## src/rtl/alu_pkg.sv

```systemverilog
// ============================================================================
//  Module : alu_pkg
//  Brief  : Shared FSM state encoding and parameter legality helper for the
//           chunked adder/subtractor.
//  Rev    : 1.0  initial release
// ============================================================================
`default_nettype none

package alu_pkg;

    typedef enum logic [1:0] {
        IDLE = 2'd0,
        RUN  = 2'd1,
        DONE = 2'd2
    } state_t;

    function automatic bit chunk_cfg_ok(input int width, input int chunk);
        return (width >= 2) && (chunk >= 1) && (chunk <= width) && ((width % chunk) == 0);
    endfunction

endpackage

`default_nettype wire

```

## src/rtl/adder_chunk.sv

```systemverilog
// ============================================================================
//  Module : adder_chunk
//  Brief  : Combinational CHUNK-bit ripple adder built from full_adder cells.
//  Rev    : 1.0  initial release
// ============================================================================
`default_nettype none

module adder_chunk #(
    parameter int CHUNK = 4
) (
    input  logic [CHUNK-1:0] a_c,
    input  logic [CHUNK-1:0] b_c,
    input  logic             cin,
    output logic [CHUNK-1:0] s_c,
    output logic             cout,
    output logic             c_msb_in
);

    logic [CHUNK:0] w_carry;

    assign w_carry[0] = cin;

    generate
        for (genvar i = 0; i < CHUNK; i++) begin : g_bit
            full_adder u_fa (
                .a    (a_c[i]),
                .b    (b_c[i]),
                .cin  (w_carry[i]),
                .s    (s_c[i]),
                .cout (w_carry[i+1])
            );
        end
    endgenerate

    assign cout     = w_carry[CHUNK];
    // Carry into the top bit; XOR with cout gives signed overflow on the last chunk.
    assign c_msb_in = w_carry[CHUNK-1];

endmodule

`default_nettype wire

```

## src/rtl/full_adder.sv

```systemverilog
// ============================================================================
//  Module : full_adder
//  Brief  : Single-bit full adder cell.
//  Rev    : 1.0  initial release
// ============================================================================
`default_nettype none

module full_adder (
    input  logic a,
    input  logic b,
    input  logic cin,
    output logic s,
    output logic cout
);

    assign s    = a ^ b ^ cin;
    assign cout = (a & b) | (cin & (a ^ b));

endmodule

`default_nettype wire

```

## src/rtl/chunked_addsub.sv

```systemverilog
// ============================================================================
//  Module : chunked_addsub
//  Brief  : Multi-cycle two's-complement add/sub, CHUNK bits per clock, LS
//           chunk first, with valid/ready handshakes on input and output.
//  Rev    : 1.0  initial release
// ============================================================================
`default_nettype none

module chunked_addsub
    import alu_pkg::*;
#(
    parameter int WIDTH = 32,
    parameter int CHUNK = 4
) (
    input  logic             clk,
    input  logic             rst_n,
    input  logic             in_valid,
    output logic             in_ready,
    input  logic [WIDTH-1:0] a,
    input  logic [WIDTH-1:0] b,
    input  logic             sub,
    output logic             out_valid,
    input  logic             out_ready,
    output logic [WIDTH-1:0] sum,
    output logic             carryout,
    output logic             overflow,
    output logic             zero,
    output logic             busy
);

    localparam int NCHUNK = WIDTH / CHUNK;
    localparam int CNT_W  = (NCHUNK > 1) ? $clog2(NCHUNK) : 1;

    generate
        if (!chunk_cfg_ok(WIDTH, CHUNK)) begin : g_bad_cfg
            $error("chunked_addsub: illegal WIDTH/CHUNK combination");
        end
    endgenerate

    state_t             state_q,     state_d;
    logic [WIDTH-1:0]   a_q,         a_d;
    logic [WIDTH-1:0]   b_q,         b_d;
    logic               carry_q,     carry_d;
    logic [CNT_W-1:0]   cnt_q,       cnt_d;
    logic [WIDTH-1:0]   sum_q,       sum_d;
    logic               carryout_q,  carryout_d;
    logic               overflow_q,  overflow_d;
    logic               zero_q,      zero_d;
    logic               out_valid_q, out_valid_d;

    int unsigned        w_base;
    logic [CHUNK-1:0]   w_a_c;
    logic [CHUNK-1:0]   w_b_c;
    logic [CHUNK-1:0]   w_s_c;
    logic               w_cout;
    logic               w_c_msb;
    logic               w_last;

    assign w_base = 32'(cnt_q) * CHUNK;
    assign w_a_c  = a_q[w_base +: CHUNK];
    assign w_b_c  = b_q[w_base +: CHUNK];
    assign w_last = (cnt_q == CNT_W'(NCHUNK - 1));

    adder_chunk #(
        .CHUNK (CHUNK)
    ) u_adder_chunk (
        .a_c      (w_a_c),
        .b_c      (w_b_c),
        .cin      (carry_q),
        .s_c      (w_s_c),
        .cout     (w_cout),
        .c_msb_in (w_c_msb)
    );

    always_comb begin
        state_d     = state_q;
        a_d         = a_q;
        b_d         = b_q;
        carry_d     = carry_q;
        cnt_d       = cnt_q;
        sum_d       = sum_q;
        carryout_d  = carryout_q;
        overflow_d  = overflow_q;
        zero_d      = zero_q;
        out_valid_d = out_valid_q;

        case (state_q)
            IDLE: begin
                if (in_valid) begin
                    // Subtraction is A + ~B + 1: invert B here and seed the carry with 1.
                    state_d    = RUN;
                    a_d        = a;
                    b_d        = b ^ {WIDTH{sub}};
                    carry_d    = sub;
                    cnt_d      = '0;
                    sum_d      = '0;
                    carryout_d = 1'b0;
                    overflow_d = 1'b0;
                    zero_d     = 1'b0;
                end
            end
            RUN: begin
                sum_d[w_base +: CHUNK] = w_s_c;
                carry_d                = w_cout;
                if (w_last) begin
                    state_d     = DONE;
                    cnt_d       = '0;
                    out_valid_d = 1'b1;
                    carryout_d  = w_cout;
                    overflow_d  = w_c_msb ^ w_cout;
                    zero_d      = (sum_d == '0);
                end else begin
                    cnt_d = cnt_q + 1'b1;
                end
            end
            DONE: begin
                if (out_ready) begin
                    state_d     = IDLE;
                    out_valid_d = 1'b0;
                end
            end
            default: begin
                state_d     = IDLE;
                out_valid_d = 1'b0;
            end
        endcase
    end

    always_ff @(posedge clk or negedge rst_n) begin
        if (!rst_n) begin
            state_q     <= IDLE;
            a_q         <= '0;
            b_q         <= '0;
            carry_q     <= 1'b0;
            cnt_q       <= '0;
            sum_q       <= '0;
            carryout_q  <= 1'b0;
            overflow_q  <= 1'b0;
            zero_q      <= 1'b0;
            out_valid_q <= 1'b0;
        end else begin
            state_q     <= state_d;
            a_q         <= a_d;
            b_q         <= b_d;
            carry_q     <= carry_d;
            cnt_q       <= cnt_d;
            sum_q       <= sum_d;
            carryout_q  <= carryout_d;
            overflow_q  <= overflow_d;
            zero_q      <= zero_d;
            out_valid_q <= out_valid_d;
        end
    end

    assign in_ready  = (state_q == IDLE);
    assign busy      = (state_q != IDLE);
    assign out_valid = out_valid_q;
    assign sum       = sum_q;
    assign carryout  = carryout_q;
    assign overflow  = overflow_q;
    assign zero      = zero_q;

endmodule

`default_nettype wire

```

## config.mk

```make
export PLATFORM = asap7
export DESIGN_NAME = chunked_addsub
export DESIGN_NICKNAME = d
export VERILOG_FILES = /design/src/rtl/alu_pkg.sv /design/src/rtl/adder_chunk.sv /design/src/rtl/full_adder.sv /design/src/rtl/chunked_addsub.sv
export SDC_FILE = /design/constraint.sdc
export NUM_CORES = 1
export LEC_CHECK = 0
export ABC_AREA = 1
export BUFFER_PORTS_ARGS = -buffer_cell BUFx2_ASAP7_75t_R
export CAP_MARGIN = 20
export CORE_MARGIN = 1
export CORE_UTILIZATION = 39
export CORNER = TC
export DETAILED_ROUTE_END_ITERATION = 16
export PLACE_DENSITY = 0.71
export SETUP_SLACK_MARGIN = 2.0
export SLEW_MARGIN = 10
export SYNTH_ARGS = -nofsm -noshare
export SYNTH_HDL_FRONTEND = slang
export SYNTH_SLANG_ARGS = --single-unit
```

## constraint.sdc

```tcl
# times in ps, capacitances in fF
create_clock -name clk -period 650 [get_ports clk]
set_input_delay 130 -clock clk [delete_from_list [all_inputs] [get_ports clk]]
set_output_delay 130 -clock clk [all_outputs]
set_load 0.5 [all_outputs]
```

==> results of run 1 <==
==> placed cells by master (no fill, tap or decap), drive strengths merged <==
cell / n
OAI22: 22
AO21: 78
NAND3: 8
OA22: 12
INV: 67
TIEHI: 106
NOR2: 80
AO32: 24
NOR3: 2
BUF: 139
AOI21: 4
OR3: 4
AND4: 1
NAND2: 54
AO221: 4
DFFASRHQN: 106
OA21: 21
FA: 4
XOR2: 32
AOI22: 1
CKINVDC: 1
OAI21: 33
AND2: 3
AND3: 3
==> state kept, by name (all words and copies together) (netlist names) <==
| name | count |
|---|---|
| cnt_q | 3 |
| a_q | 32 |
| b_q | 32 |
| state_q | 2 |
| zero | 1 |
| carryout | 1 |
| overflow | 1 |
| sum | 32 |
| out_valid | 1 |
| carry_q | 1 |
==> power by group through the flow <==
stage / Sequential (uW) / Clock [uW] / Combinational (uW)
2_1_floorplan: 364 / 0 / 666
3_3_place_gp: 383 / 0 / 770
3_5_place_dp: 382 / 0 / 781
4_1_cts: 376 / 105 / 783
5_1_grt: 381 / 110 / 834
6_report: 376 / 103 / 796
==> cells by family after synthesis <==
| family | Yosys count | synth area share (%) |
|---|---|---|
| buffers and inverters | 105 | 7.23 |
| XOR/XNOR | 32 | 5.76 |
| AO/OA/AOI/OAI | 199 | 24.4 |
| AND/OR/NAND/NOR | 155 | 16.5 |
| flip-flops | 106 | 45.1 |
| adder cells (fa/ha/maj) | 4 | 0.916 |
| other | 1 | 0.0491 |
==> what timing repair did <==
| action | in CTS | in global routing |
|---|---|---|
| setup buffers | 0 | 1 |
| endpoints found under the setup margin | 0 | 1 |
| resized for setup | 0 | 0 |
==> cells in the mapped netlist (4+ instances only) <==
| library cell | count |
|---|---|
| NAND3x1 | 8 |
| FAx1 | 4 |
| AO221x1 | 4 |
| XOR2x2 | 32 |
| AO32x1 | 24 |
| OAI21x1 | 33 |
| NAND2x2 | 4 |
| BUFx3 | 11 |
| INVx1 | 57 |
| NAND2x1 | 50 |
| DFFASRHQNx1 | 106 |
| OA21x2 | 21 |
| OAI22x1 | 22 |
| BUFx2 | 27 |
| BUFx6f | 4 |
| NOR2x1 | 77 |
| OR3x1 | 4 |
| AOI21x1 | 4 |
| OA22x2 | 12 |
| AO21x1 | 78 |
==> cell type report <==
| class | count | area, um^2 | area share, % |
|---|---|---|---|
| clock buffer | 11 | 1.20 | 1.13 |
| timing repair buffer | 128 | 10.3 | 9.77 |
| tap | 110 | 3.21 | 3.04 |
| clock inverter | 5 | 0.642 | 0.608 |
| sequential | 106 | 40.2 | 38.1 |
| inverter | 63 | 2.93 | 2.78 |
| tie | 106 | 4.64 | 4.39 |
| multi-input combinational | 390 | 42.4 | 40.2 |
==> worst max path at each step <==
stage	from	endpoint	slack [ps]	cells after the start
floorplan	cnt_q[1]$_DFFE_PN0P_	zero$_DFFE_PN0P_	78	21
global placement	cnt_q[0]$_DFFE_PN0P_	zero$_DFFE_PN0P_	30	20
detailed placement	cnt_q[0]$_DFFE_PN0P_	zero$_DFFE_PN0P_	13	20
CTS	cnt_q[0]$_DFFE_PN0P_	zero$_DFFE_PN0P_	9	20
global route	cnt_q[0]$_DFFE_PN0P_	zero$_DFFE_PN0P_	9	17
finish	cnt_q[0]$_DFFE_PN0P_	zero$_DFFE_PN0P_	32	17
==> stage by stage <==
stage          area [um^2]  hold slack [ps]  util [%]  total power, uW
2_1_floorplan         93.7             56.0         -             1030
3_3_place_gp           103             58.1      46.0             1150
3_5_place_dp           103             58.6      46.1             1160
4_1_cts                105             57.2      46.9             1260
5_1_grt                106             58.4      47.2             1320
6_report               106             56.8      47.2             1270
==> per-layer routing <==
layer  GRT usage [%]  up-vias  routed length [um]
M6                 0        0                   0
M3              14.3      372                 881
M1                 -     2303                   -
M7                 0        -                   0
M5              2.67        0                  73
M2              19.2     3392                 731
M4              2.31       61                 195
==> impl_metrics.yaml, run 1 <==
timing:
  tightest_slew_ps: 190
  finalSetupViolations: 0
  fin_crit_ps: 618
  max_freq_ghz: 1.62
  rsz0062_at_grt: "no"
  finalClockSkew_ps: 5.83
  fin_setup_tns_ps: 0
  setup_ws_ps: 31.6
  slew_headroom_pct: 40.5
  final_max_slew_viol_count: 0
  hold_viol_final: 0
  finalCritPeriodShare_pct: 95.1
synth:
  yosys.area.top_type_share_pct: 45.1
  synth_warnings: 1
  syn-instance-count: 602
  synth.distinct_cells: 30
  yosysTopAreaCell: "DFFASRHQNx1"
  synth_area_per_cell_um2: 0.148
  ys_seq_area_share_pct: 45.1
  synth_top_cells_by_area: "DFFASRHQNx1 45%, AO21x1 7.7%, NOR2x1 7.6%"
  synthFlopType: "DFFASRHQNx1"
  async_flop_share_pct: 100
  synth.cell_area_um2: 89.1
  ys_seq_elements: 106
route:
  ant_nets: 0
  detail_route.wl_per_cell_um: 2.05
  finalWirelength_mm: 1.88
  drtPass1Iterations: 4
  drc: 0
  drt-initial-drc-count: 232
  vias: 6128
  viasPerCell: 6.67
hold_path:
  holdPathEnd: "sum[12]$_DFFE_PN0P_"
  worstHoldStart: "sum[12]$_DFFE_PN0P_"
  min_path_type: "reg -> reg"
  min_path_cells: 1
status:
  status: "finished clean"
floorplanning:
  die_h_um: 17.1
  die_x_um: 17.1
  rows: 55
  initial_core_util_pct: 39.8
  dieArea_um2: 293
  io_pins: 107
  coreArea_um2: 224
power:
  ir_drop_uv: 5170
  p_sw_share_pct: 47.4
  clock_power_share_pct: 8.1
  cellLeakagePower_uw: 0.0657
  p_seq_share_pct: 29.5
  powerDensity_nw_per_um2: 12100
  comb_power_share_pct: 62.4
  power_switching_uw: 604
  p_int_uw: 671
setup_path:
  critPathMaxFanout: 8
  path_buf_inv: 4
  critical_path_class: "reg -> reg"
  cp_cell_sequence: "BUFx3 -> INVx3 -> NAND2x1 -> OAI22x1 -> AO221x1 -> AO21x1 -> FAx1 -> INVx1 -> FAx1 -> INVx1 -> NAND3x1 -> NAND2x1 -> NOR2x1 -> NAND2x1 -> NOR2x1 -> NAND3x1 -> OAI21x1"
  worstSetupEndpointType: "flip-flop"
  crit_required_ps: 700
  arrival_ps: 668
  slowest_stage: "FAx1"
  max_stage_delay_ps: 135
  setup.worst_path.start_class: "flip-flop"
  r2r-start: "cnt_q[0]$_DFFE_PN0P_"
  ff2ff_setup_slack_ps: 32
  timing.rr.end: "zero$_DFFE_PN0P_"
  cp_top_family: "adder cells"
  crit_path_frequent_cell: "NAND2x1"
  ff2ff_path_depth: 17
clock_network:
  clock_latency_ps: 69
  clkTransAtPathRegs_ps: 31
  cts_tree: "done"
  numCtsBuffers: 9
  h-tree-depth: 3
  cts_hold_buf: 0
  numClockSinks: 106
  clockBufferDepth: 2
  cts_root_buf: "BUFx4"
placed_design:
  dpl_worst_slack_ps: 12.6
  detailed_place_hpwl_mm: 1.44
  gp_congestion: 0.606
  io_buffers: 106
  dp.cells: 901
global_routing:
  grt_use_total_pct: 7.79
  grt_overflow: 0
  grt_max_degree: 130
  grt_pass1_vias: 5712
  grt_pass1_wl_mm: 2.98
cells_and_area:
  drive_above_1_share_pct: 27.8
  area_growth_pct: 18.4
  fin_cells: 919
  final_nets: 877
  fillers: 1178
  diodes: 0
flow_run:
  maxCapViolations: 0
(Power assumes the default switching activity.)
==> run 2: changes to the inputs <==
--- a/config.mk
+++ b/config.mk
@@ -12,6 +12,7 @@
 export CORE_UTILIZATION = 39
 export CORNER = TC
 export DETAILED_ROUTE_END_ITERATION = 16
+export GPL_TIMING_DRIVEN = 0
 export PLACE_DENSITY = 0.71
 export SETUP_SLACK_MARGIN = 2.0
 export SLEW_MARGIN = 10
==> run 2 against run 1 <==
Effect of this change: core utilization rose by 0.70 points; via count increased by 4.2%; maximum frequency increased by 0.50%; clock skew down 0.24 ps; clock power grew 7%; hold slack lost 0.12 ps; die area is the same; final area up 1.5%.
==> impl_metrics.yaml, run 2 (synthesis results as in run 1) <==
global_routing:
  grt_pass1_vias: 6029
  grt_pass1_wl_mm: 3.10
  grt_overflow: 0
  grt_max_degree: 38
  grt_use_total_pct: 8.28
floorplanning:
  rows: 55
  initial_core_util_pct: 39.8
  die_h_um: 17.1
  dieArea_um2: 293
  die_x_um: 17.1
  coreArea_um2: 224
  io_pins: 107
timing:
  holdWs_ps: 56.6
  final_max_slew_viol_count: 0
  finalClockSkew_ps: 5.59
  rsz0062_at_grt: "no"
  max_freq_ghz: 1.63
  finalSetupViolations: 0
  slew_headroom_pct: 44.1
  finalCritPeriodShare_pct: 94.7
  setup_ws_ps: 34.7
  fin_setup_tns_ps: 0
  fin_crit_ps: 615
  hold_viol_final: 0
  tightest_slew_ps: 179
cells_and_area:
  mostFrequentLayoutCells: "131 x BUFx2, 106 x DFFASRHQNx1, 106 x TIEHIx1, 78 x AO21x1, 77 x NOR2x1"
  final_common_cell: "BUFx2"
  area_growth_pct: 20.2
  drive_above_1_share_pct: 29.7
  fillers: 1215
  fin_util_pct: 47.9
  diodes: 0
  final_nets: 899
route:
  wirelength_m2_um: 738
  finalWirelength_mm: 1.98
  drtPass1Iterations: 4
  detail_route.wl_per_cell_um: 2.11
  drt-initial-drc-count: 209
  viasPerCell: 6.79
  wl_m4_um: 213
  highest-signal-layer: "M5"
  ant_nets: 0
  drc: 0
  wl_m3_um: 956
  vias: 6385
clock_network:
  cts_root_buf: "BUFx4"
  clkTransAtPathRegs_ps: 31
  h-tree-depth: 3
  numClockSinks: 106
  numCtsBuffers: 9
  clock_latency_ps: 69
  clockBufferDepth: 2
  cts_tree: "done"
power:
  cellLeakagePower_uw: 0.0677
  ir_drop_uv: 4610
  fin_total_pwr_uw: 1290
  powerDensity_nw_per_um2: 12000
setup_path:
  crit_required_ps: 713
  worstSetupEndpointType: "flip-flop"
  timing.rr.end: "zero$_DFFE_PN0P_"
  ff2ff_setup_slack_ps: 35
  critical_path_class: "reg -> reg"
  ff2ff_path_depth: 21
  setup.worst_path.start_class: "flip-flop"
  arrival_ps: 678
  r2r-start: "cnt_q[0]$_DFFE_PN0P_"
  critPathMaxFanout: 10
hold_path:
  min_path_type: "reg -> reg"
  min_path_cells: 1
  worstHoldStart: "sum[12]$_DFFE_PN0P_"
  holdPathEnd: "sum[12]$_DFFE_PN0P_"
placed_design:
  io_buffers: 105
  gp_congestion: 0.585
  detailed_place_hpwl_mm: 1.53
  dpl_worst_slack_ps: 16.0
status:
  status: "finished clean"
flow_run:
  maxCapViolations: 0
[run 2: what timing repair did]
action / 4_1_cts / 5_1_grt
gates resized for setup: 0 / 1
setup buffers: 0 / 1
hold buffers: 0 / 0
hold endpoints to repair: 0 / 0
setup endpoints to repair: 0 / 1
[run 2: final cells by class]
type                            instances  area (um^2)  share of cell area (%)
Clock buffer                           12         1.40                    1.31
Tap cell                              110         3.21                    2.99
Sequential cell                       106         40.2                    37.5
Tie cell                              106         4.64                    4.33
Multi-Input combinational cell        390         42.4                    39.6
Timing Repair Buffer                  108         8.40                    7.84
Buffer                                 42         3.53                    3.29
Clock inverter                          4        0.394                   0.368
Inverter                               63         2.93                    2.74
[run 2: worst max-delay path by stage]
stage / from / end / slack (ps) / cells past startpoint
finish: cnt_q[0]$_DFFE_PN0P_ / zero$_DFFE_PN0P_ / 35 / 21
global placement: cnt_q[0]$_DFFE_PN0P_ / zero$_DFFE_PN0P_ / 20 / 21
detailed placement: cnt_q[1]$_DFFE_PN0P_ / zero$_DFFE_PN0P_ / 16 / 21
global route: cnt_q[0]$_DFFE_PN0P_ / zero$_DFFE_PN0P_ / 9 / 21
floorplan: cnt_q[1]$_DFFE_PN0P_ / zero$_DFFE_PN0P_ / 78 / 21
CTS: cnt_q[1]$_DFFE_PN0P_ / zero$_DFFE_PN0P_ / 12 / 21
[run 2: report_power, final]
group	internal, uW	switching [uW]
registers	304	63.2
logic	326	483
clock network	43.2	66.8
total	672	613
[run 2: through the flow]
stage	cell area, um^2	cells
finish	107	941
global route	107	941
detailed placement	105	924
global placement	105	922
floorplan	93.7	707
CTS	107	940
[run 2: metal layers]
| metal | vias to the layer above | track usage [%] |
|---|---|---|
| M1 | 2346 | - |
| M2 | 3512 | 19.5 |
| M3 | 460 | 16.3 |
| M4 | 67 | 2.23 |
| M5 | 0 | 2.67 |
| M6 | 0 | 0 |
| M7 | - | 0 |
[run 2: worst max-delay path: stages (launching register included)]
cell and delay [ps]:
DFFASRHQNx1 64, BUFx6f 27, INVx3 14, NAND2x1 42, BUFx3 45, OAI22x1 18, OA21x2 27, AO21x1 27
FAx1 23, INVx1 17, FAx1 29, FAx1 32, INVx1 21, FAx1 61, BUFx3 40, INVx1 16
OAI21x1 19, NOR2x1 17, NAND2x1 17, NOR2x1 15, NAND3x1 19, OAI21x1 11
==> run 3: changes to the inputs <==
--- a/config.mk
+++ b/config.mk
@@ -11,6 +11,7 @@
 export CORE_MARGIN = 1
 export CORE_UTILIZATION = 39
 export CORNER = TC
+export CTS_BUF_LIST = BUFx8_ASAP7_75t_R
 export DETAILED_ROUTE_END_ITERATION = 16
 export GPL_TIMING_DRIVEN = 0
 export PLACE_DENSITY = 0.71
==> run 3 against run 2 <==
Effect of this change: routed wire length is 0.30% lower; register-to-register slack better by 2 ps; maximum frequency is 0.36% higher; largest power group unchanged.
==> impl_metrics.yaml, run 3 (synthesis results as in run 1) <==
flow_run:
  maxCapViolations: 0
route:
  drt-initial-drc-count: 180
  finalWirelength_mm: 1.98
  viasPerCell: 6.73
  drtPass1Iterations: 4
  drc: 0
  detail_route.wl_per_cell_um: 2.10
  vias: 6332
  ant_nets: 0
cells_and_area:
  finalInstanceArea_um2: 107
  final_common_cell: "BUFx2"
  diodes: 0
  mostFrequentLayoutCells: "130 x BUFx2, 106 x DFFASRHQNx1, 106 x TIEHIx1, 78 x AO21x1, 77 x NOR2x1"
  fin_util_pct: 48.0
  final_nets: 899
  area_growth_pct: 20.6
  drive_above_1_share_pct: 29.6
clock_network:
  cts_tree: "done"
  cts_hold_buf: 0
  clkTransAtPathRegs_ps: 20
  numClockSinks: 106
  cts_root_buf: "BUFx8"
  numCtsBuffers: 9
  clock_latency_ps: 57
  h-tree-depth: 3
  clockBufferDepth: 2
setup_path:
  critPathMaxFanout: 10
  arrival_ps: 663
  setup.worst_path.start_class: "flip-flop"
  timing.rr.end: "zero$_DFFE_PN0P_"
  ff2ff_setup_slack_ps: 37
  ff2ff_path_depth: 21
  r2r-start: "cnt_q[0]$_DFFE_PN0P_"
  crit_required_ps: 700
  critical_path_class: "reg -> reg"
  worstSetupEndpointType: "flip-flop"
timing:
  fin_crit_ps: 613
  max_freq_ghz: 1.63
  rsz0062_at_grt: "no"
  final_max_slew_viol_count: 0
  finalClockSkew_ps: 4.61
  slew_headroom_pct: 44.1
  finalSetupViolations: 0
  finalCritPeriodShare_pct: 94.3
  fin_setup_tns_ps: 0
  tightest_slew_ps: 179
  hold_viol_final: 0
global_routing:
  grt_pass1_wl_mm: 3.11
  grt_overflow: 0
  grt_use_total_pct: 8.28
  grt_pass1_vias: 6025
  grt_max_degree: 38
placed_design:
  gp_congestion: 0.585
  placed_cell_area_um2: 105
  detailed_place_hpwl_mm: 1.53
  io_buffers: 105
power:
  ir_drop_uv: 4590
  powerDensity_nw_per_um2: 12100
  fin_total_pwr_uw: 1300
  cellLeakagePower_uw: 0.0682
status:
  status: "finished clean"
hold_path:
  min_path_type: "reg -> reg"
  holdPathEnd: "sum[12]$_DFFE_PN0P_"
  worstHoldStart: "sum[12]$_DFFE_PN0P_"
  min_path_cells: 1
floorplanning:
  initial_core_util_pct: 39.8
  coreArea_um2: 224
  dieArea_um2: 293
  die_h_um: 17.1
  rows: 55
  io_pins: 107
  die_x_um: 17.1
-- run 3: cell count changes in the layout (fill, tap and decap cells not counted), sizes merged --
cell / before / now
INV: 67 / 70
BUF: 162 / 159
-- run 3: timing repair --
item / in CTS / in global routing
setup buffers: 0 / 1
setup endpoints to repair: 0 / 1
hold endpoints to repair: 0 / 0
resized for setup: 0 / 1
-- run 3: critical path, stage by stage (launching register included) --
cell	delay, ps
DFFASRHQNx1	61
BUFx6f	27
INVx3	14
NAND2x1	43
BUFx3	45
OAI22x1	18
OA21x2	27
AO21x1	27
FAx1	23
INVx1	17
FAx1	30
FAx1	32
INVx1	21
FAx1	61
BUFx3	40
INVx1	16
OAI21x1	19
NOR2x1	17
NAND2x1	17
NOR2x1	15
NAND3x1	19
OAI21x1	11
-- run 3: power breakdown --
group | leakage, uW | total, uW | internal (uW) | switching, uW
registers | 0.0176 | 368 | 305 | 63.2
logic | 0.0479 | 808 | 326 | 482
clock network | 0.00276 | 121 | 52.1 | 68.9
total | 0.0682 | 1300 | 682 | 615
-- run 3: worst max-delay path by stage --
stage	endpoint	depth (start not counted)	slack [ps]	startpoint
2_1_floorplan	zero$_DFFE_PN0P_	21	78	cnt_q[1]$_DFFE_PN0P_
3_3_place_gp	zero$_DFFE_PN0P_	21	20	cnt_q[0]$_DFFE_PN0P_
3_5_place_dp	zero$_DFFE_PN0P_	21	16	cnt_q[1]$_DFFE_PN0P_
4_1_cts	zero$_DFFE_PN0P_	21	15	cnt_q[1]$_DFFE_PN0P_
5_1_grt	zero$_DFFE_PN0P_	21	11	cnt_q[0]$_DFFE_PN0P_
6_report	zero$_DFFE_PN0P_	21	37	cnt_q[0]$_DFFE_PN0P_
-- run 3: area by class of cell --
| cell class | count | area [um^2] |
|---|---|---|
| plain buffers | 42 | 3.53 |
| clock buffers | 9 | 1.57 |
| clock inverters | 7 | 0.554 |
| fillers | 1217 | 116 |
| inverters | 63 | 2.93 |
| multi-input cells | 390 | 42.4 |
| flip-flops and latches | 106 | 40.2 |
| well taps | 110 | 3.21 |
| tie cells | 106 | 4.64 |
| repair buffers | 108 | 8.40 |
-- run 3: stage by stage --
step	instances	hold WS [ps]	setup slack, ps
floorplan	707	56.0	77.9
global placement	922	58.0	19.8
detailed placement	924	58.1	16.0
CTS	940	57.9	14.6
global route	941	60.7	11.1
finish	941	57.6	36.9
-- run 3: per-layer routing --
metal	up-vias	wire, um	global-route usage (%)
M7	-	0	0
M6	0	0	0
M5	0	72	2.59
M4	62	213	2.30
M3	445	946	16.2
M2	3479	746	19.6
M1	2346	-	-
